## src/rtl/mem_port_arbiter_if.sv

```systemverilog
// Memory-side bus of the fetch/data port arbiter.
// master = arbiter (issues requests), slave = memory (acks and returns data).
interface mem_port_arbiter_if;
  logic        mem_req;
  logic        mem_we;
  logic [31:0] mem_addr;
  logic [3:0]  mem_be;
  logic [31:0] mem_wdata;
  logic        mem_ack;
  logic [31:0] mem_rdata;

  modport master (
    output mem_req, mem_we, mem_addr, mem_be, mem_wdata,
    input  mem_ack, mem_rdata
  );

  modport slave (
    input  mem_req, mem_we, mem_addr, mem_be, mem_wdata,
    output mem_ack, mem_rdata
  );
endinterface

```

## src/rtl/mem_port_arbiter.sv

```systemverilog
// Single-port memory arbiter between instruction fetch and data access; data has priority.
// Optional MISALIGN_TRAP_EN: misaligned data accesses complete without a memory cycle and flag dm_misalign.
//
// state | meaning
// IDLE  | no transaction; sample data request first, then fetch
// BUSY  | mem_req held with latched command until mem_ack
// RESP  | one-cycle done pulse to the owner, rdata valid
module mem_port_arbiter (
  input  logic        clk,
  input  logic        rst_n,
  input  logic        if_req,
  input  logic [31:0] if_addr,
  output logic        if_done,
  output logic [31:0] if_rdata,
  input  logic        dm_read,
  input  logic        dm_write,
  input  logic [31:0] dm_addr,
  input  logic [31:0] dm_wdata,
  input  logic [2:0]  dm_load_type,
  input  logic [1:0]  dm_store_type,
  output logic        dm_done,
  output logic [31:0] dm_rdata,
`ifdef MISALIGN_TRAP_EN
  output logic        dm_misalign,
`endif
  output logic        stall_if,
  output logic        stall_mem,
  mem_port_arbiter_if.master mem
);

  localparam logic [2:0] LD_LB  = 3'b000;
  localparam logic [2:0] LD_LH  = 3'b001;
  localparam logic [2:0] LD_LW  = 3'b010;
  localparam logic [2:0] LD_LBU = 3'b011;
  localparam logic [2:0] LD_LHU = 3'b100;
  localparam logic [1:0] ST_SB  = 2'b00;
  localparam logic [1:0] ST_SH  = 2'b01;

  typedef enum logic [1:0] {IDLE, BUSY, RESP} state_t;

  state_t      state_q, state_nxt;
  logic        start_data, start_fetch, capture, trap, misalign_now;
  logic        owner_q;
  logic        we_q;
  logic [31:0] addr_q, wdata_q, if_rdata_q, dm_rdata_q;
  logic [3:0]  be_q;
  logic [2:0]  ltype_q;
  logic [1:0]  off_q;
  logic [3:0]  st_be;
  logic [31:0] st_data;
  logic        dm_any;

  assign dm_any = dm_read | dm_write;

  function automatic logic [31:0] load_ext(input logic [31:0] d, input logic [2:0] t,
                                           input logic [1:0] off);
    logic [7:0]  b;
    logic [15:0] h;
    b = 8'(d >> {off, 3'b000});
    h = off[1] ? d[31:16] : d[15:0];
    case (t)
      LD_LB:   load_ext = {{24{b[7]}}, b};
      LD_LH:   load_ext = {{16{h[15]}}, h};
      LD_LBU:  load_ext = {24'b0, b};
      LD_LHU:  load_ext = {16'b0, h};
      default: load_ext = d;
    endcase
  endfunction

  always_comb begin
    st_be   = 4'b1111;
    st_data = dm_wdata;
    case (dm_store_type)
      ST_SB: begin
        st_be   = 4'b0001 << dm_addr[1:0];
        st_data = {4{dm_wdata[7:0]}};
      end
      ST_SH: begin
        st_be   = dm_addr[1] ? 4'b1100 : 4'b0011;
        st_data = {2{dm_wdata[15:0]}};
      end
      default: ;
    endcase
  end

`ifdef MISALIGN_TRAP_EN
  // Write wins when both strobes are high, so its type decides alignment.
  always_comb begin
    misalign_now = 1'b0;
    if (dm_write) begin
      case (dm_store_type)
        ST_SB:   misalign_now = 1'b0;
        ST_SH:   misalign_now = dm_addr[0];
        default: misalign_now = |dm_addr[1:0];
      endcase
    end else begin
      case (dm_load_type)
        LD_LH, LD_LHU: misalign_now = dm_addr[0];
        LD_LW:         misalign_now = |dm_addr[1:0];
        default:       misalign_now = 1'b0;
      endcase
    end
  end
`else
  assign misalign_now = 1'b0;
`endif

  always_ff @(posedge clk or negedge rst_n) begin
    if (!rst_n) state_q <= IDLE;
    else        state_q <= state_nxt;
  end

  always_comb begin
    state_nxt   = state_q;
    start_data  = 1'b0;
    start_fetch = 1'b0;
    capture     = 1'b0;
    trap        = 1'b0;
    case (state_q)
      IDLE: begin
        if (dm_any) begin
          start_data = 1'b1;
          trap       = misalign_now;
          state_nxt  = misalign_now ? RESP : BUSY;
        end else if (if_req) begin
          start_fetch = 1'b1;
          state_nxt   = BUSY;
        end
      end
      BUSY: begin
        if (mem.mem_ack) begin
          capture   = 1'b1;
          state_nxt = RESP;
        end
      end
      RESP:    state_nxt = IDLE;
      default: state_nxt = IDLE;
    endcase
  end

  always_ff @(posedge clk or negedge rst_n) begin
    if (!rst_n) begin
      owner_q    <= 1'b0;
      we_q       <= 1'b0;
      addr_q     <= '0;
      be_q       <= '0;
      wdata_q    <= '0;
      ltype_q    <= '0;
      off_q      <= '0;
      if_rdata_q <= '0;
      dm_rdata_q <= '0;
    end else begin
      if (start_data) begin
        owner_q <= 1'b1;
        we_q    <= dm_write;
        addr_q  <= dm_addr & 32'hFFFF_FFFC;
        be_q    <= dm_write ? st_be : 4'b1111;
        wdata_q <= st_data;
        ltype_q <= dm_load_type;
        off_q   <= dm_addr[1:0];
      end else if (start_fetch) begin
        owner_q <= 1'b0;
        we_q    <= 1'b0;
        addr_q  <= if_addr & 32'hFFFF_FFFC;
        be_q    <= 4'b1111;
      end
      // Stores leave dm_rdata untouched so the last load value stays visible.
      if (capture) begin
        if (!owner_q)   if_rdata_q <= mem.mem_rdata;
        else if (!we_q) dm_rdata_q <= load_ext(mem.mem_rdata, ltype_q, off_q);
      end
    end
  end

`ifdef MISALIGN_TRAP_EN
  logic misalign_q;
  always_ff @(posedge clk or negedge rst_n) begin
    if (!rst_n)          misalign_q <= 1'b0;
    else if (start_data) misalign_q <= trap;
  end
  assign dm_misalign = dm_done & misalign_q;
`endif

  assign mem.mem_req   = (state_q == BUSY);
  assign mem.mem_we    = (state_q == BUSY) & we_q;
  assign mem.mem_addr  = addr_q;
  assign mem.mem_be    = be_q;
  assign mem.mem_wdata = wdata_q;

  assign if_done   = (state_q == RESP) & ~owner_q;
  assign dm_done   = (state_q == RESP) & owner_q;
  assign if_rdata  = if_rdata_q;
  assign dm_rdata  = dm_rdata_q;
  assign stall_if  = if_req & ~if_done;
  assign stall_mem = dm_any & ~dm_done;

endmodule

```

## src/flat_wrapper.sv

```systemverilog
// flat-port wrapper written by rule: the top's interface ports become plain ports
module mem_port_arbiter_flat 
  (clk, rst_n, if_req, if_addr, if_done, if_rdata, dm_read, dm_write, dm_addr, dm_wdata, dm_load_type, dm_store_type, dm_done, dm_rdata, stall_if, stall_mem, mem_mem_req, mem_mem_we, mem_mem_addr, mem_mem_be, mem_mem_wdata, mem_mem_ack, mem_mem_rdata);
  mem_port_arbiter_if mem_i ();
  input  logic clk;
  input  logic rst_n;
  input  logic if_req;
  input  logic [31:0] if_addr;
  output logic if_done;
  output logic [31:0] if_rdata;
  input  logic dm_read;
  input  logic dm_write;
  input  logic [31:0] dm_addr;
  input  logic [31:0] dm_wdata;
  input  logic [2:0] dm_load_type;
  input  logic [1:0] dm_store_type;
  output logic dm_done;
  output logic [31:0] dm_rdata;
  output logic stall_if;
  output logic stall_mem;
  output wire logic [$bits(mem_i.mem_req)-1:0] mem_mem_req;
  output wire logic [$bits(mem_i.mem_we)-1:0] mem_mem_we;
  output wire logic [$bits(mem_i.mem_addr)-1:0] mem_mem_addr;
  output wire logic [$bits(mem_i.mem_be)-1:0] mem_mem_be;
  output wire logic [$bits(mem_i.mem_wdata)-1:0] mem_mem_wdata;
  input wire logic [$bits(mem_i.mem_ack)-1:0] mem_mem_ack;
  input wire logic [$bits(mem_i.mem_rdata)-1:0] mem_mem_rdata;
  assign mem_mem_req = mem_i.mem_req;
  assign mem_mem_we = mem_i.mem_we;
  assign mem_mem_addr = mem_i.mem_addr;
  assign mem_mem_be = mem_i.mem_be;
  assign mem_mem_wdata = mem_i.mem_wdata;
  assign mem_i.mem_ack = mem_mem_ack;
  assign mem_i.mem_rdata = mem_mem_rdata;
  mem_port_arbiter u_core (.clk(clk), .rst_n(rst_n), .if_req(if_req), .if_addr(if_addr), .if_done(if_done), .if_rdata(if_rdata), .dm_read(dm_read), .dm_write(dm_write), .dm_addr(dm_addr), .dm_wdata(dm_wdata), .dm_load_type(dm_load_type), .dm_store_type(dm_store_type), .dm_done(dm_done), .dm_rdata(dm_rdata), .stall_if(stall_if), .stall_mem(stall_mem), .mem(mem_i));
endmodule
```

## config.mk

```make
export PLATFORM = asap7
export DESIGN_NAME = mem_port_arbiter_flat
export DESIGN_NICKNAME = d
export VERILOG_FILES = /design/src/rtl/mem_port_arbiter_if.sv /design/src/rtl/mem_port_arbiter.sv /design/src/flat_wrapper.sv
export SDC_FILE = /design/constraint.sdc
export NUM_CORES = 1
export LEC_CHECK = 0
export ABC_CLOCK_PERIOD_IN_PS = 460
export BUFFER_PORTS_ARGS = -buffer_cell BUFx2_ASAP7_75t_R
export CAP_MARGIN = 5
export CORE_MARGIN = 2.5
export CORE_UTILIZATION = 50
export CORNER = BC
export DETAILED_ROUTE_END_ITERATION = 6
export PLACE_DENSITY = 0.91
export SYNTH_ARGS = -nofsm -noshare
export SYNTH_HDL_FRONTEND = slang
export SYNTH_SLANG_ARGS = --single-unit
```

## constraint.sdc

```tcl
# times in ps, capacitances in fF
create_clock -name clk -period 460 [get_ports clk]
set_input_delay 46 -clock clk [delete_from_list [all_inputs] [get_ports clk]]
set_output_delay 46 -clock clk [all_outputs]
set_load 0.5 [all_outputs]
```

==> impl_metrics.ini, run 1 <==
[outcome]
status = completed

[yosys]
yosysUniqueCellTypes = 30
yosysTopAreaCell = DFFASRHQNx1
seq_area_frac_synth_pct = 48.5
synth-simple-area-share_pct = 14.8
synth_fa_ha_area_share_pct = 0
async_flop_share_pct = 100
synth.most_common_cell = INVx1
syn_area_um2 = 109
syn_area_per_cell_um2 = 0.136
synth-xor-area-share_pct = 0.295
netlist_instances = 797
synth_comb_area_leader = compound AO/OA/AOI/OAI gates
synth_compound_area_share_pct = 25.0
synth_commonest_cells = 183 x INVx1, 139 x DFFASRHQNx1, 85 x AO21x1, 67 x NAND2x1, 42 x AOI21x1
synth-main-ff-cell = DFFASRHQNx1
synth_top_area_share_pct = 48.5
ys_ff_latch = 139
ys.warnings.count = 1
synthTopCellsByArea = DFFASRHQNx1 48%, INVx1 7.4%, AO21x1 6.8%, NAND2x1 5.4%, AOI22x1 4.6%

[clock_tree]
cts_tree = built
cts.clk_slew.worst_paths_ps = 13
cts_setup_buffers = 0
cts.repair.resized = 0
clock-root-buffer = BUFx4
cts.sinks = 139
cts_hold_buf = 10
numCtsBuffers = 17
cts_max_path_buffers = 2
clk_latency_ps = 61
ctsHtreeMaxLevel = 4

[die]
die_y_um = 19.7
rows = 53
die_x_um = 19.7
die-area_um2 = 390
core_um2 = 210
initial_core_util_pct = 51.7
pin_count = 277

[drt]
firstDrtPassIters = 4
drt-total-wl_um = 3080
antenna_left = 0
first_iter_violations = 269
viasPerCell = 6.72
drc_errors = 0
num_vias = 8886
wire_per_inst_um = 2.33

[setup_path]
worst-endpoint-arrival_ps = 339
cp_max_fo = 46
crit_type = flip-flop to flip-flop
required_ps = 506
start_kind = flip-flop
critPathCaptureType = flip-flop

[timing]
hold_viol_final = 0
fmax_ghz = 3.41
slew_viol_final = 0
tightest_slew_ps = 242
finalCritPeriodShare_pct = 63.8
rsz0062_at_grt = no
fin_worst_skew_ps = 3.14
fin_setup_tns_ps = 0
timing.final.crit_period_ps = 293
setup_viol = 0
relSlewSlack_pct = 24.4

[final_layout]
syn_to_final_growth_pct = 29.5
final_area_um2 = 141
drive_gt1_share_pct = 37.0
final_nets = 1345
n_fill_cell = 1093
fin_util_pct = 66.9
antenna_cells = 0

[grt]
grt-ovfl-total = 0
grt_pass1_wl_um = 4550
grt_pass1_vias = 7919
grt_max_degree = 82
groute.usage.overall_pct = 9.30

[pwr]
fin_total_pwr_mw = 2.75
netSwitchingFraction_pct = 36.8
p_per_area_nw_per_um2 = 19500
p_leak_nw = 67.3
seqPwrFrac_pct = 36.3
switching_power_mw = 1.01
peakVddDrop_v = 0.00528
combPwrFrac_pct = 47.3
clock_power_share_pct = 16.3
p_int_mw = 1.74

[place]
dp_hpwl_um = 2410
place.gp.congestion = 0.560
portBuffers = 272
placed_area_um2 = 134

[hold_path]
worstHoldPathType = input pin to asynchronous set/reset pin

[flow_run]
drv_cap = 0
## path summary, 6_finish.rpt
check / slack [ps] / depth (start not counted) / endpoint / startpoint
min reg2reg: 39 / 1 / u_core.dm_rdata[12] / u_core.dm_rdata[12]
min in group clk: 3 / 2 / u_core.if_rdata[18] / mem_mem_rdata[18]
min: 0.2 / 1 / u_core.mem.mem_wdata[12] / rst_n
max reg2reg: 167 / 5 / u_core.mem.mem_wdata[30] / u_core.state_q[1]
max: 167 / 5 / u_core.mem.mem_wdata[30] / u_core.state_q[1]
max in group asynchronous: 331 / 2 / u_core.if_rdata[29] / rst_n
## routing by layer
metal / wire length (um) / track usage [%]
M2: 917 / 18.0
M5: 189 / 3.59
M7: 0 / 0
M4: 642 / 7.99
M6: 0 / 0
M3: 1330 / 16.6
## cells in the final DEF, fill, tap and decap left out, types with 10 or more instances in the layout
master / synthesis / routed
TIEHIx1: 1 / 139
AO222x2: 15 / 15
BUFx10: 0 / 16
AND3x1: 17 / 17
BUFx2: 32 / 291
AND2x2: 30 / 30
AO21x1: 85 / 85
OR2x2: 10 / 10
OA211x2: 41 / 41
OA21x2: 17 / 17
NOR2x1: 39 / 39
AOI22x1: 34 / 34
INVx1: 183 / 183
AOI21x1: 42 / 42
NAND2x1: 67 / 67
DFFASRHQNx1: 139 / 139
OR3x1: 12 / 12
## through the flow
stage | setup slack [ps] | hold slack, ps | cells
after floorplan | 273 | 29.1 | 936
after CTS | 157 | 0.0507 | 1311
after global routing | 161 | 0.104 | 1322
after global placement | 163 | 38.2 | 1272
final | 167 | 0.153 | 1322
after detailed placement | 158 | 38.5 | 1272
## critical path: stages, from the launching register on
cell and delay, ps:
DFFASRHQNx1 56, AND2x2 42, NAND2x2 71, BUFx3 50, AND2x2 26, AO21x1 12
## registers in the layout, indices dropped and copies added (netlist names)
signal	count
u_core.if_rdata	32
u_core.we_q	1
u_core.state_q	2
u_core.mem.mem_addr	30
u_core.ltype_q	3
u_core.off_q	2
u_core.mem.mem_be	4
u_core.dm_rdata	32
u_core.owner_q	1
u_core.mem.mem_wdata	32
## logic make-up (layout without fill, tap and decap cells)
kind of cell	after synthesis	count (layout)
flops	139	139
buf+inv	234	514
xor+xnor	2	2
simple gates	180	180
other cells	2	141
compound gates	240	240
## power by group through the flow
stage               Combinational, mW  Clock (mW)  Sequential [mW]
CTS                              1.30       0.453            0.999
floorplan                       0.953           0            0.972
global route                     1.38       0.465             1.01
finish                           1.30       0.450            0.999
detailed placement               1.30           0             1.01
global placement                 1.28           0             1.00
## layout make-up
| type | count | area, um^2 | share of cell area, % |
|---|---|---|---|
| clock buffers | 20 | 4.07 | 2.89 |
| repair buffers | 301 | 22.3 | 15.9 |
| inverters | 184 | 8.06 | 5.73 |
| flip-flops and latches | 139 | 52.7 | 37.5 |
| clock inverters | 9 | 0.758 | 0.539 |
| multi-input cells | 422 | 43.5 | 30.9 |
| well taps | 106 | 3.09 | 2.20 |
| tie cells | 141 | 6.17 | 4.38 |
Note: power is estimated with default switching activity, not from simulation.
==> inputs of run 2 (changes only) <==
--- a/config.mk
+++ b/config.mk
@@ -5,7 +5,7 @@
 export SDC_FILE = /design/constraint.sdc
 export NUM_CORES = 1
 export LEC_CHECK = 0
-export ABC_CLOCK_PERIOD_IN_PS = 460
+export ABC_CLOCK_PERIOD_IN_PS = 270
 export BUFFER_PORTS_ARGS = -buffer_cell BUFx2_ASAP7_75t_R
 export CAP_MARGIN = 5
 export CORE_MARGIN = 2.5
==> constraint.sdc (replaced) <==
# times in ps, capacitances in fF
create_clock -name clk -period 270 [get_ports clk]
set_input_delay 27 -clock clk [delete_from_list [all_inputs] [get_ports clk]]
set_output_delay 27 -clock clk [all_outputs]
set_load 0.5 [all_outputs]
==> impl_metrics.ini, run 2 (synthesis gave the netlist of run 1 again) <==
[pwr]
combPwrFrac_pct = 49.3
netSwitchingFraction_pct = 36.9
p_per_area_nw_per_um2 = 32000
p_leak_nw = 76.3
seqPwrFrac_pct = 34.3
fin_total_pwr_mw = 4.94
clock_power_share_pct = 16.5
peakVddDrop_v = 0.00889
switching_power_mw = 1.82
p_int_mw = 3.12

[timing]
rsz0062_at_grt = no
fin_setup_tns_ps = 0
tightest_slew_ps = 150
fmax_ghz = 4.08
hold_viol_final = 0
setup_viol = 0
finalCritPeriodShare_pct = 90.7
slew_viol_final = 0
relSlewSlack_pct = 53.2
fin_worst_skew_ps = 3.11
timing.final.crit_period_ps = 245

[setup_path]
cp_max_fo = 60
crit_type = flip-flop to flip-flop
cp-startpoint = u_core.state_q[1]
slowest_delay_ps = 55
reg2reg_slack_ps = 25
required_ps = 316
start_kind = flip-flop
crit_chain = AND2x2, NAND2x2, BUFx6f, NAND2x1, OA211x2, BUFx2, AOI21x1
worst-endpoint-arrival_ps = 291
r2r-start = u_core.state_q[1]
critPathCaptureType = flip-flop
slowest_stage = DFFASRHQNx1

[die]
pin_count = 277
initial_core_util_pct = 51.7
die-area_um2 = 390
rows = 53
die_y_um = 19.7
core_um2 = 210
die_x_um = 19.7

[drt]
drt-total-wl_um = 3650
wl_m2_um = 997
dr_wl_m4_um = 708
viasPerCell = 6.71
drc_errors = 0
wire_per_inst_um = 2.42
m3WireLength_um = 1760
num_vias = 10100
firstDrtPassIters = 4
antenna_left = 0
first_iter_violations = 324

[hold_path]
worstHoldPathType = input pin to flip-flop
worstHoldStart = mem_mem_rdata[26]

[clock_tree]
cts.clk_slew.worst_paths_ps = 11
clock-root-buffer = BUFx4
clk_latency_ps = 61
cts.sinks = 139
cts_hold_buf = 189
numCtsBuffers = 17
cts_tree = built
cts_max_path_buffers = 2
ctsHtreeMaxLevel = 4
cts.repair.resized = 0
cts_setup_buffers = 0

[final_layout]
final_nets = 1528
drive_gt1_share_pct = 45.3
syn_to_final_growth_pct = 42.3
antenna_cells = 0
final_common_cell = BUFx2
n_fill_cell = 850
final_cell_mix = 466 x BUFx2, 183 x INVx1, 139 x DFFASRHQNx1, 139 x TIEHIx1, 85 x AO21x1

[place]
place.gp.congestion = 0.572
portBuffers = 272
dp_hpwl_um = 2470

[grt]
grt_pass1_vias = 9343
grt_pass1_wl_um = 5350
grt_max_degree = 61
grt-ovfl-total = 0
groute.usage.overall_pct = 11.0

[outcome]
status = completed

[flow_run]
drv_cap = 0
run 2: stage by stage:
stage	util [%]	area (um^2)	cells	worst slack [ps]	hold WS, ps
after floorplan	-	115	936	83.2	10.1
after global placement	64.4	135	1282	54.3	35.5
after detailed placement	64.4	135	1282	49.6	35.6
after CTS	73.4	154	1502	35.1	0.141
after global routing	73.6	155	1507	21.6	0.547
final	73.6	155	1507	25.2	2.39
run 2: critical path, delay by kind of cell (launching register included):
kind	cells	cell delay (ps)
flops	1	55
compound gates	2	39
buf+inv	2	42
simple gates	3	69
run 2: power by group through the flow:
| stage | sequential [mW] | clock, mW | combinational [mW] |
|---|---|---|---|
| 5_1_grt | 1.71 | 0.837 | 2.55 |
| 3_5_place_dp | 1.70 | 0 | 2.25 |
| 4_1_cts | 1.68 | 0.812 | 2.40 |
| 2_1_floorplan | 1.66 | 0 | 1.62 |
| 6_report | 1.69 | 0.813 | 2.44 |
| 3_3_place_gp | 1.69 | 0 | 2.22 |
run 2: worst paths after layout:
check,to,cells after the start
worst min-delay path,u_core.dm_rdata[10],4
worst max-delay path,u_core.mem.mem_addr[7],7
min in group asynchronous,u_core.mem.mem_wdata[7],4
worst min register to register,u_core.dm_rdata[31],1
max in group asynchronous,u_core.if_rdata[2],4
worst max register to register,u_core.mem.mem_addr[7],7
run 2: layer usage:
metal | vias to the layer above | track usage [%] | share of wire, %
M4 | 145 | 7.38 | 19
M3 | 1060 | 22.4 | 48
M2 | 5300 | 20.5 | 27
M7 | - | 0 | 0
M5 | 2 | 3.47 | 5.0
M6 | 0 | 0 | 0.055
M1 | 3607 | - | -
run 2: cell type report:
type	instances	area (um^2)	area share (%)
sequential	139	52.7	34.1
multi-input combinational	422	43.5	28.2
timing repair buffer	484	35.9	23.2
inverter	184	8.06	5.22
tie	141	6.17	3.99
clock buffer	23	4.55	2.94
tap	106	3.09	2.00
clock inverter	8	0.656	0.424
==> inputs of run 3 (changes only) <==
--- a/config.mk
+++ b/config.mk
@@ -5,7 +5,7 @@
 export SDC_FILE = /design/constraint.sdc
 export NUM_CORES = 1
 export LEC_CHECK = 0
-export ABC_CLOCK_PERIOD_IN_PS = 270
+export ABC_CLOCK_PERIOD_IN_PS = 230
 export BUFFER_PORTS_ARGS = -buffer_cell BUFx2_ASAP7_75t_R
 export CAP_MARGIN = 5
 export CORE_MARGIN = 2.5
==> constraint.sdc (replaced) <==
# times in ps, capacitances in fF
create_clock -name clk -period 230 [get_ports clk]
set_input_delay 23 -clock clk [delete_from_list [all_inputs] [get_ports clk]]
set_output_delay 23 -clock clk [all_outputs]
set_load 0.5 [all_outputs]
==> impl_metrics.ini, run 3 (synthesis gave the netlist of run 1 again) <==
[die]
rows = 53
die_x_um = 19.7
die-area_um2 = 390
core_um2 = 210
initial_core_util_pct = 51.7
pin_count = 277
die_y_um = 19.7

[clock_tree]
cts_tree = built
clk_latency_ps = 62
cts_max_path_buffers = 2
cts.repair.resized = 0
cts.sinks = 139
cts.clk_slew.worst_paths_ps = 15
clock-root-buffer = BUFx4
numCtsBuffers = 17
ctsHtreeMaxLevel = 4

[timing]
relSlewSlack_pct = 52.4
rsz0062_at_grt = no
fmax_ghz = 4.51
hold_viol_final = 0
timing.final.crit_period_ps = 222
worst_slack_ps = 8.09
fin_setup_tns_ps = 0
finalCritPeriodShare_pct = 96.5
hold_slack_ps = 1.33
fin_worst_skew_ps = 3.84
tightest_slew_ps = 152
setup_viol = 0
slew_viol_final = 0

[outcome]
status = completed

[final_layout]
antenna_cells = 0
fin_util_pct = 76.8
final_common_cell = BUFx2
final_cell_mix = 531 x BUFx2, 183 x INVx1, 139 x DFFASRHQNx1, 139 x TIEHIx1, 85 x AO21x1
area.sequential_um2 = 52.7
final_area_um2 = 161
drive_gt1_share_pct = 48.3
syn_to_final_growth_pct = 48.6
n_fill_cell = 795
final_nets = 1609
multi_input_area_um2 = 43.5
final_cells = 1589

[drt]
drt-total-wl_um = 4180
antenna_left = 0
drc_errors = 0
firstDrtPassIters = 4
wire_per_inst_um = 2.63
num_vias = 10900
viasPerCell = 6.88
first_iter_violations = 423

[pwr]
fin_total_pwr_mw = 6.03
netSwitchingFraction_pct = 38.1
p_leak_nw = 80.8
clock_power_share_pct = 15.7
switching_power_mw = 2.30
peakVddDrop_v = 0.0105
p_per_area_nw_per_um2 = 37400
p_int_mw = 3.73
combPwrFrac_pct = 51.3
seqPwrFrac_pct = 33.0

[setup_path]
ff2ff_path_depth = 8
start_kind = flip-flop
critPathCaptureType = flip-flop
reg2reg_slack_ps = 8
crit_type = flip-flop to flip-flop
required_ps = 278
worst-endpoint-arrival_ps = 269
r2r-start = u_core.state_q[0]
cp_max_fo = 21
r2r-end = u_core.mem.mem_addr[10]

[place]
portBuffers = 272
place.gp.congestion = 0.564
placed_area_um2 = 136
dp_cells = 1290
dp_slack_ps = 24.0
dp_hpwl_um = 2490

[grt]
busiest_layer = M3
grtUsagem3_pct = 24.9
grt_use_m2_pct = 22.2
grt_use_m4_pct = 8.01
groute.usage.overall_pct = 12.1
grt_pass1_wl_um = 5870
grt-ovfl-total = 0
grt_pass1_vias = 9927
grt_max_degree = 39

[hold_path]
worstHoldPathType = input pin to asynchronous set/reset pin

[flow_run]
drv_cap = 0
==> run 3: cell types whose count changed in the layout (fill, tap and decap cells not counted), moves of 3 or more <==
cell and delta:
INVx3 -5, BUFx6f +5, BUFx2 +65, BUFx12 -3, INVx5 +5, BUFx3 +10
==> run 3: final cells by class <==
class                           instances  area share, %
Sequential cell                       139           32.6
Clock inverter                         12           1.04
Multi-Input combinational cell        422           27.0
Inverter                              184           4.99
Tap cell                              106           1.91
Tie cell                              141           3.82
Clock buffer                           20           2.45
Timing Repair Buffer                  565           26.2
==> run 3: worst max path at each step <==
stage                                  from                       to  slack [ps]  cells past startpoint
after floorplan             u_core.off_q[1]      u_core.dm_rdata[20]          43                      6
after global placement    u_core.state_q[1]  u_core.mem.mem_addr[24]          27                      6
after detailed placement  u_core.state_q[1]  u_core.mem.mem_addr[28]          24                      6
after CTS                 u_core.state_q[1]  u_core.mem.mem_addr[11]           1                      8
after global routing      u_core.state_q[0]  u_core.mem.mem_addr[10]           5                      8
final                     u_core.state_q[0]  u_core.mem.mem_addr[10]           8                      8
==> run 3: per-layer routing <==
layer | up-vias | wire length [um]
M2 | 5601 | 1070
M1 | 3770 | -
M5 | 2 | 231
M4 | 183 | 842
M7 | - | 0
M3 | 1369 | 2030
M6 | 0 | 6
==> run 3: critical path: stages (launching register included) <==
cell	delay [ps]
DFFASRHQNx1	52
AND2x2	26
NAND2x2	22
BUFx6f	26
NAND2x1	8
OA211x2	27
BUFx2	16
AOI21x1	10
BUFx2	16
==> run 3: power by group through the flow <==
| stage | clock network, mW | registers, mW | logic (mW) |
|---|---|---|---|
| floorplan | 0 | 1.94 | 1.91 |
| global placement | 0 | 1.97 | 2.65 |
| detailed placement | 0 | 1.98 | 2.69 |
| CTS | 0.942 | 1.96 | 2.96 |
| global route | 0.973 | 2.01 | 3.22 |
| finish | 0.948 | 1.99 | 3.09 |
==> run 3: timing repair <==
action | in CTS | in global routing
hold buffers | 255 | 5
setup buffers | 0 | 7
hold endpoints to repair | 177 | 5
endpoints found under the setup margin | 0 | 25
